## config.mk

```make
export PLATFORM = asap7
export DESIGN_NAME = display_arbiter
export DESIGN_NICKNAME = d
export VERILOG_FILES = /design/src/rtl/display_pkg.sv /design/src/rtl/display_arbiter_rr_picker.sv /design/src/rtl/display_arbiter.sv
export SDC_FILE = /design/constraint.sdc
export NUM_CORES = 1
export LEC_CHECK = 0
export ABC_AREA = 1
export BUFFER_PORTS_ARGS = -buffer_cell BUFx2_ASAP7_75t_R
export CAP_MARGIN = 20
export CORE_MARGIN = 0.5
export CORE_UTILIZATION = 55
export CORNER = TC
export CTS_BUF_LIST = BUFx16f_ASAP7_75t_R
export DETAILED_ROUTE_END_ITERATION = 12
export GPL_TIMING_DRIVEN = 1
export PLACE_DENSITY_LB_ADDON = 0.25
export SLEW_MARGIN = 20
export SYNTH_ARGS = -nofsm -noshare
export SYNTH_HDL_FRONTEND = slang
export SYNTH_HIERARCHICAL = 1
export SYNTH_MINIMUM_KEEP_SIZE = 0
export SYNTH_SLANG_ARGS = --single-unit
```

## constraint.sdc

```tcl
# times in ps, capacitances in fF
create_clock -name clk -period 1128 [get_ports clk]
set_clock_uncertainty 10 [all_clocks]
set_input_delay 225.6 -clock clk [delete_from_list [all_inputs] [get_ports clk]]
set_output_delay 225.6 -clock clk [all_outputs]
set_load 0.5 [all_outputs]
```

## src/rtl/display_pkg.sv

```systemverilog
// Shared constants and state encoding for the seven-segment display arbiter.
package display_pkg;

    localparam logic [3:0]  BLANK_DIGIT = 4'hF;
    localparam int unsigned DIGIT_W     = 32;

    typedef enum logic [1:0] {
        IDLE = 2'd0,
        HOLD = 2'd1,
        OPEN = 2'd2
    } state_e;

    function automatic int unsigned owner_w(input int unsigned n);
        return (n > 1) ? $clog2(n) : 1;
    endfunction

endpackage

```

## src/rtl/display_arbiter_rr_picker.sv

```systemverilog
// Combinational round-robin search: first requester at or after start_i that is not excluded.
module rr_picker #(
    parameter int unsigned NREQ = 4,
    parameter int unsigned IW   = 2
) (
    input  logic [NREQ-1:0] req_i,
    input  logic [IW-1:0]   start_i,
    input  logic [NREQ-1:0] excl_i,
    output logic            valid_o,
    output logic [IW-1:0]   winner_o
);

    always_comb begin
        int unsigned idx;
        valid_o  = 1'b0;
        winner_o = '0;
        idx      = 0;
        for (int unsigned i = 0; i < NREQ; i++) begin
            idx = (32'(start_i) + i) % NREQ;
            if (!valid_o && req_i[idx] && !excl_i[idx]) begin
                valid_o  = 1'b1;
                winner_o = IW'(idx);
            end
        end
    end

endmodule

```

## src/rtl/display_arbiter.sv

```systemverilog
// Round-robin owner of the 8-digit seven-segment display with a minimum hold time per grant.
module display_arbiter #(
    parameter int unsigned NREQ        = 4,
    parameter int unsigned HOLD_CYCLES = 50_000_000,
    parameter logic [3:0]  BLANK_DIGIT = display_pkg::BLANK_DIGIT
) (
    input  logic                                  clk,
    input  logic                                  reset_n,
    input  logic [NREQ-1:0]                       req,
    input  logic [NREQ*display_pkg::DIGIT_W-1:0]  digits_in,
    output logic [NREQ-1:0]                       grant,
    output logic [3:0]                            d0,
    output logic [3:0]                            d1,
    output logic [3:0]                            d2,
    output logic [3:0]                            d3,
    output logic [3:0]                            d4,
    output logic [3:0]                            d5,
    output logic [3:0]                            d6,
    output logic [3:0]                            d7,
    output logic                                  busy,
    output logic                                  hold_active
);

    import display_pkg::*;

    localparam int unsigned   IW       = owner_w(NREQ);
    localparam int unsigned   CW       = $clog2(HOLD_CYCLES);
    localparam logic [CW-1:0] CNT_LAST = CW'(HOLD_CYCLES - 1);

    state_e               state_q, state_d;
    logic [NREQ-1:0]      grant_q, grant_d;
    logic [IW-1:0]        last_q, last_d;
    logic [CW-1:0]        cnt_q, cnt_d;
    logic [DIGIT_W-1:0]   dig_q, dig_d;
    logic [IW-1:0]        start;
    logic                 pick_valid;
    logic [IW-1:0]        pick_idx;
    logic                 owner_req;
    logic                 take;
    logic                 go_idle;

    // last always names the current owner, so one search start serves every state.
    assign start     = (last_q == IW'(NREQ - 1)) ? '0 : last_q + IW'(1);
    // Masking by grant keeps X on non-owner requests out of the hold decision.
    assign owner_req = |(req & grant_q);

    rr_picker #(
        .NREQ (NREQ),
        .IW   (IW)
    ) u_picker (
        .req_i    (req),
        .start_i  (start),
        .excl_i   (grant_q),
        .valid_o  (pick_valid),
        .winner_o (pick_idx)
    );

    always_comb begin
        state_d = state_q;
        grant_d = grant_q;
        last_d  = last_q;
        cnt_d   = cnt_q;
        dig_d   = digits_in[DIGIT_W*last_q +: DIGIT_W];
        take    = 1'b0;
        go_idle = 1'b0;

        unique case (state_q)
            IDLE: take = pick_valid;
            HOLD: begin
                if (!owner_req) begin
                    take    = pick_valid;
                    go_idle = !pick_valid;
                end else if (cnt_q == CNT_LAST) begin
                    // A waiting requester rotates in on expiry without an OPEN dwell cycle.
                    take = pick_valid;
                    if (!pick_valid) state_d = OPEN;
                end else if (cnt_q != '1) begin
                    cnt_d = cnt_q + CW'(1);
                end
            end
            OPEN: begin
                take    = pick_valid;
                go_idle = !owner_req && !pick_valid;
            end
            default: go_idle = 1'b1;
        endcase

        if (take) begin
            state_d           = HOLD;
            grant_d           = '0;
            grant_d[pick_idx] = 1'b1;
            last_d            = pick_idx;
            cnt_d             = '0;
            dig_d             = digits_in[DIGIT_W*pick_idx +: DIGIT_W];
        end
        if (go_idle) begin
            state_d = IDLE;
            grant_d = '0;
            cnt_d   = '0;
        end
        if (state_d == IDLE) dig_d = {8{BLANK_DIGIT}};
    end

    always_ff @(posedge clk or negedge reset_n) begin
        if (!reset_n) begin
            state_q <= IDLE;
            grant_q <= '0;
            last_q  <= IW'(NREQ - 1);
            cnt_q   <= '0;
            dig_q   <= {8{BLANK_DIGIT}};
        end else begin
            state_q <= state_d;
            grant_q <= grant_d;
            last_q  <= last_d;
            cnt_q   <= cnt_d;
            dig_q   <= dig_d;
        end
    end

    assign grant       = grant_q;
    assign busy        = (state_q != IDLE);
    assign hold_active = (state_q == HOLD);
    assign {d7, d6, d5, d4, d3, d2, d1, d0} = dig_q;

endmodule
```

== After elaboration in Yosys (flattened, before gate mapping) ==
Cells that the tools add are included.

* Add/subtract/negate cells: 5
* Magnitude comparators: 6
* Equality and inequality tests: 6
* Shift operators: 2
* Multiplexer cells: 48
* Bitwise operators: 1
* Reductions and logical operators: 28

{| class="wikitable"
|+ Operators by type and width
! kind !! number
|-
| 128-bit by 8-bit indexed part select with 32-bit output || 2
|-
| 26-bit 2-to-1 mux || 6
|-
| 32-bit 2-to-1 mux || 2
|-
| 26-bit by 1-bit adder with 26-bit output (second input constant) || 1
|-
| 26-bit == test (second input constant) || 1
|-
| 26-bit inequality test (second input constant) || 1
|-
| 2-bit 2-to-1 mux || 11
|-
| 1-bit binary-select mux with 2-bit select || 8
|-
| 1-bit 2-to-1 mux || 16
|-
| 2-bit by 3-bit less-than comparator with 1-bit output (second input constant) || 5
|-
| 1-bit logical AND || 9
|-
| 1-bit logical NOT || 9
|-
| 3-bit nonzero test || 3
|-
| 4-bit 2-to-1 mux || 2
|-
| 2-bit by 1-bit adder with 2-bit output (second input constant) || 2
|-
| 2-bit adder (second input constant) || 2
|-
| 4-bit AND || 1
|-
| 2-bit == test (second input constant) || 2
|-
| 2-bit logical NOT || 2
|-
| 4-bit AND reduction || 1
|-
| 2-bit nonzero test || 2
|-
| 4-bit OR reduction || 1
|-
| 3-bit inequality test (second input constant) || 1
|-
| 1-bit case mux with 3 select lines || 1
|-
| other kinds (5) || 5
|}

* Register bits after elaboration: 66
* Input bits: 134
* Output and inout port bits: 38
* Word-level logic and storage cells: 101

== Logic depth before layout (Yosys ltp) ==
* Depth in word-level cells: 27
* Mapped depth: 18
* Gate-level depth less buffers: 15

== By module ==
The synthesis kept the hierarchy.

{| class="wikitable"
|+ Modules (own cells, without submodules)
! module !! instances !! cells an instance !! area an instance (um2) !! sequential area each (um2)
|-
| display_arbiter || 1 || 738 || 94.012 || 25.019
|-
| rr_picker || 1 || 53 || 6.051 || 0.000
|}

== Worst setup path before layout ==
No wires, ideal clock.

* Path type: input to register
* Start: input port req[2]
* End: register cnt_q[15]
* Library setup time: 28.6 ps
* Data arrival time: 521.2 ps
* Slack: 568.2 ps
* Stages: 13
* Path through: INVx1 > OAI21x1 > NAND3x1 > NAND2x1 > NOR2x2 > NAND3x1 > INVx1 > AND2x2 > AO22x1 > AOI21x1 > NAND2x1 > BUFx3 > OAI21x1

* Longest elaborated chain between the ends: 21
* Elaborated cells between the ends (all ways): 39
* Classes of those cells: 1 x eq/ne; 19 x mux; 1 x bitwise; 18 x reduce/logical

{| class="wikitable"
|+ RTL lines
! what !! RTL line !! source
|-
| from (decl) || display_arbiter.sv:9 || <nowiki>input logic [NREQ-1:0] req,</nowiki>
|-
| 1-bit binary-select mux with 2-bit select || display_arbiter_rr_picker.sv:20 || <nowiki>if (!valid_o && req_i[idx] && !excl_i[idx]) begin</nowiki>
|-
| 1-bit 2-to-1 mux (not written as such) || display_arbiter_rr_picker.sv:20 ||
|-
| 1-bit logical AND || display_arbiter_rr_picker.sv:20 ||
|-
| 1-bit 2-to-1 mux || display_arbiter_rr_picker.sv:20 ||
|-
| 1-bit logical NOT || display_arbiter_rr_picker.sv:20 ||
|-
| 1-bit logical AND (2 in a row) || display_arbiter_rr_picker.sv:20 ||
|-
| 1-bit 2-to-1 mux || display_arbiter_rr_picker.sv:20 ||
|-
| 1-bit logical NOT || display_arbiter_rr_picker.sv:20 ||
|-
| (+4 left out) || -- ||
|-
| 1-bit logical AND (2 in a row) || display_arbiter_rr_picker.sv:20 ||
|-
| 1-bit 2-to-1 mux * || display_arbiter_rr_picker.sv:20 ||
|-
| via pick_valid || display_arbiter.sv:36 || <nowiki>logic pick_valid;</nowiki>
|-
| 1-bit 2-to-1 mux or 1-bit logical NOT (tied branches) || display_arbiter.sv:73, display_arbiter.sv:72, display_arbiter.sv:83 ||
|-
| 1-bit 2-to-1 mux or 1-bit logical AND (tied branches) || display_arbiter.sv:70, display_arbiter.sv:83 ||
|-
| 1-bit case mux with 2 select lines or 1-bit case mux with 3 select lines (tied branches) || display_arbiter.sv:67 || <nowiki>unique case (state_q)</nowiki>
|-
| 3-bit inequality test (no source line), or another cell as far along || -- ||
|-
| 4-bit AND reduction (no source line) or 26-bit 2-to-1 mux (tied branches) || -- ||
|-
| to (signal assigned) || display_arbiter.sv:115 || <nowiki>cnt_q <= cnt_d;</nowiki>
|-
| to (decl) || display_arbiter.sv:33 || <nowiki>logic [CW-1:0] cnt_q, cnt_d;</nowiki>
|}

Mark *: on every way through the listed nets, which the timed path passes. The rest lies on a longest branch. The select of a mux whose other input is x is not followed.
A chain may end at the register's enable or synchronous reset.

== Final worst setup path ==
* Start: input port req[2]
* End: register dig_q[19]

* Longest elaborated chain between the ends: 24
* Elaborated cells between the ends (all ways): 46
* Classes of those cells: 1 x shift; 29 x mux; 1 x bitwise; 15 x reduce/logical

{| class="wikitable"
|+ RTL lines
! what !! RTL line !! source
|-
| 1-bit binary-select mux with 2-bit select || display_arbiter_rr_picker.sv:20 ||
|-
| 1-bit 2-to-1 mux (not written as such) || display_arbiter_rr_picker.sv:20 ||
|-
| 1-bit logical AND || display_arbiter_rr_picker.sv:20 ||
|-
| 1-bit 2-to-1 mux || display_arbiter_rr_picker.sv:20 ||
|-
| 1-bit logical NOT || display_arbiter_rr_picker.sv:20 ||
|-
| 1-bit logical AND (2 in a row) || display_arbiter_rr_picker.sv:20 ||
|-
| 1-bit 2-to-1 mux || display_arbiter_rr_picker.sv:20 ||
|-
| 1-bit logical NOT || display_arbiter_rr_picker.sv:20 ||
|-
| (+7 left out) || -- ||
|-
| via pick_valid || display_arbiter.sv:36 ||
|-
| (+1 left out) || -- ||
|-
| 2-bit 2-to-1 mux || display_arbiter.sv:73 || <nowiki>end else if (cnt_q == CNT_LAST) begin</nowiki>
|-
| 2-bit 2-to-1 mux || display_arbiter.sv:70 || <nowiki>if (!owner_req) begin</nowiki>
|-
| 2-bit 2-to-1 mux || display_arbiter.sv:67 ||
|-
| 2-bit 2-to-1 mux || display_arbiter.sv:88 || <nowiki>if (take) begin</nowiki>
|-
| 2-bit 2-to-1 mux || display_arbiter.sv:96 || <nowiki>if (go_idle) begin</nowiki>
|-
| 2-bit logical NOT || display_arbiter.sv:101 || <nowiki>if (state_d == IDLE) dig_d = {8{BLANK_DIGIT}};</nowiki>
|-
| 32-bit 2-to-1 mux * || display_arbiter.sv:101 ||
|-
| via dig_d[19] || display_arbiter.sv:34 || <nowiki>logic [DIGIT_W-1:0] dig_q, dig_d;</nowiki>
|-
| to (signal assigned) || display_arbiter.sv:110 || <nowiki>dig_q <= {8{BLANK_DIGIT}};</nowiki>
|-
| to (signal assigned) || display_arbiter.sv:116 || <nowiki>dig_q <= dig_d;</nowiki>
|-
| to (decl) || display_arbiter.sv:34 ||
|}

Marked as above.

==> results.ini <==
[timing]
tns_ps = 0
slew_violations = 0
min_period_over_period_pct = 67.22
min_period_ps = 758.3
setup_viol = 0
worst_pin_slew_ps = 269.1
rsz0062_at_grt = no
hold_violations = 0
clock.fmax_ghz = 1.319
relSlewSlack_pct = 15.89

[yosys]
synthDominantCellAreaShare_pct = 25.00
ys_seq_area_share_pct = 25.00
async_flop_share_pct = 100.0
yosys_warnings = 33
synth.distinct_cells = 37
synthAdderAreaFrac_pct = 0
synth_ff_type = DFFASRHQNx1
post_synth_xor_area_fraction_pct = 3.395
syn_area_per_cell_um2 = 0.1265
syn_area_um2 = 100.1
synthTopCellsByCount = 202 x NAND2x1, 86 x OAI21x1, 76 x INVx1
synth_area_leader_cell = DFFASRHQNx1
synth-simple-area-share_pct = 31.68
ys_ff_latch = 66
synth_area_leaders = DFFASRHQNx1 25%, NAND2x1 18%, OAI21x1 10%
postSynthCellCount = 791
synth_comb_area_leader = simple AND/OR/NAND/NOR gates
synth_compound_area_share_pct = 30.48
yosysMostFrequentCell = NAND2x1

[route]
vias_per_cell = 7.063
drt_iter0_markers = 134
firstDrtPassIters = 4
drc = 0
vias = 7741
wire_per_inst_um = 1.943
drt.antenna.violating_nets = 0
wl_mm = 2.129

[floorplanning]
die_area_um2 = 209.9
die_width_um = 14.49
die_y_um = 14.49
core_um2 = 177.9
ios = 172
placementRows = 49
initial_core_util_pct = 56.25

[setup_path]
worstPathMaxFanout = 50
crit_top_cell = OAI21x1
required_ps = 1136
cp-start-kind = primary input
critPathKind = primary input to flip-flop
end_kind = flip-flop
slowest_stage = OA21x2
cp_cell_sequence = BUFx2, INVx1, OAI21x1, AND2x2, NAND2x1, OAI21x1, INVx1, NAND3x1, OA21x2, NAND2x2, BUFx3, INVx2, OA21x2, OAI21x1
crit_family = buffers and inverters
arrival_ps = 766
max_stage_delay_ps = 108
cp.buffers_inverters = 5
reg2reg_slack_ps = 404

[clock_tree]
root_buffer = BUFx16f
cts_resized = 0
post-cts-setup-buffers = 0
holdBufCountCts = 0
cts_num_sinks = 66
clock_latency_ps = 48
clockBufferDepth = 2
clk_pin_slew_ps = 10
cts_tree = done
htreeDepth = 3
cts_buffers = 9

[finish]
area_growth_pct = 17.94
layout-drive-gt1-share_pct = 28.26
fin_util_pct = 66.34
nFillCells = 1005
fin_nets = 1128
regArea_um2 = 25.02
diodes = 0
multi_input_area_um2 = 65.60

[global_route]
grt_start_max_net_pins = 71
gr-usage-all-layers_pct = 12.63
first_global_vias = 7500
overflow = 0
grt_first_pass_wirelength_mm = 3.476

[run_status]
status = complete, no violations

[place]
io_buffers = 171
gp_congestion = 0.5867
hpwl_mm = 1.568

[run]
maxCapViolCount = 0

[hold_path]
holdCritPathClass = flip-flop to flip-flop

flip-flops by register name (all words and copies together), names as in the netlist:
| name | flops |
|---|---|
| state_q | 2 |
| grant | 4 |
| cnt_q | 26 |
| last_q | 2 |
| dig_q | 32 |
path summary, 6_finish.rpt:
kind / start / end / cells past startpoint
worst min-delay path: cnt_q[25] / cnt_q[25] / 1
worst max-delay path: req[2] / dig_q[19] / 14
min in group asynchronous: reset_n / cnt_q[22] / 1
worst min register to register: cnt_q[25] / cnt_q[25] / 1
max in group asynchronous: reset_n / dig_q[17] / 2
worst max register to register: last_q[0] / dig_q[19] / 13
per-stage QoR:
step | instances | instance area (um^2) | hold WS (ps) | worst slack [ps]
2_1_floorplan | 856 | 102.9 | 46.15 | 568.2
3_3_place_gp | 1073 | 113.3 | 48.58 | 337.8
3_5_place_dp | 1077 | 114.2 | 51.55 | 339.8
4_1_cts | 1092 | 117.4 | 51.52 | 380.7
5_1_grt | 1096 | 118.0 | 53.76 | 345.5
6_report | 1096 | 118.0 | 50.61 | 369.7
cells in the final DEF (no fill, tap or decap):
cell         instances
AND2x2               6
AND3x1               8
AO21x1               5
AO221x1              3
AO22x1              47
AO32x1              32
AOI21x1             46
AOI221x1            19
BUFx16f             11
BUFx2              171
BUFx3                4
BUFx6f               7
DFFASRHQNx1         66
INVx1               75
INVx2               11
INVx3                3
INVx8                1
NAND2x1            202
NAND2x2             25
NAND3x1             11
NAND3x2              2
NOR2x1              39
NOR2x2               8
NOR3x1               5
NOR3x2               1
OA21x2               3
OAI21x1             86
OAI22x1              1
OR2x2               10
OR3x1                3
TIEHIx1             66
XNOR2x1              1
XNOR2x2              4
XOR2x1               1
XOR2x2              15
logic make-up after synthesis:
family | count (synthesis)
xor gates and xnor gates | 21
buffers and inverters | 141
and+or+nand+nor | 320
AOI/OAI and AO/OA | 242
other | 1
DFF | 66
cell type report:
cell class | count | area share (%)
Multi-Input combinational cell | 583 | 55.58
Clock buffer | 9 | 2.446
Sequential cell | 66 | 21.20
Tap cell | 98 | 2.422
Timing Repair Buffer | 184 | 12.27
Clock inverter | 6 | 0.2965
Tie cell | 66 | 2.446
Inverter | 84 | 3.336
metal layers:
layer	GRT usage, %	vias up	wire length (um)
M1	-	2994	-
M2	28.70	4116	757
M3	24.97	523	1053
M4	4.455	106	235
M5	3.633	2	78
M6	0	0	3
M7	0	-	0
Power is not shown: default switching activity piles up to over one toggle a cycle in this logic, so the estimate is an artifact.
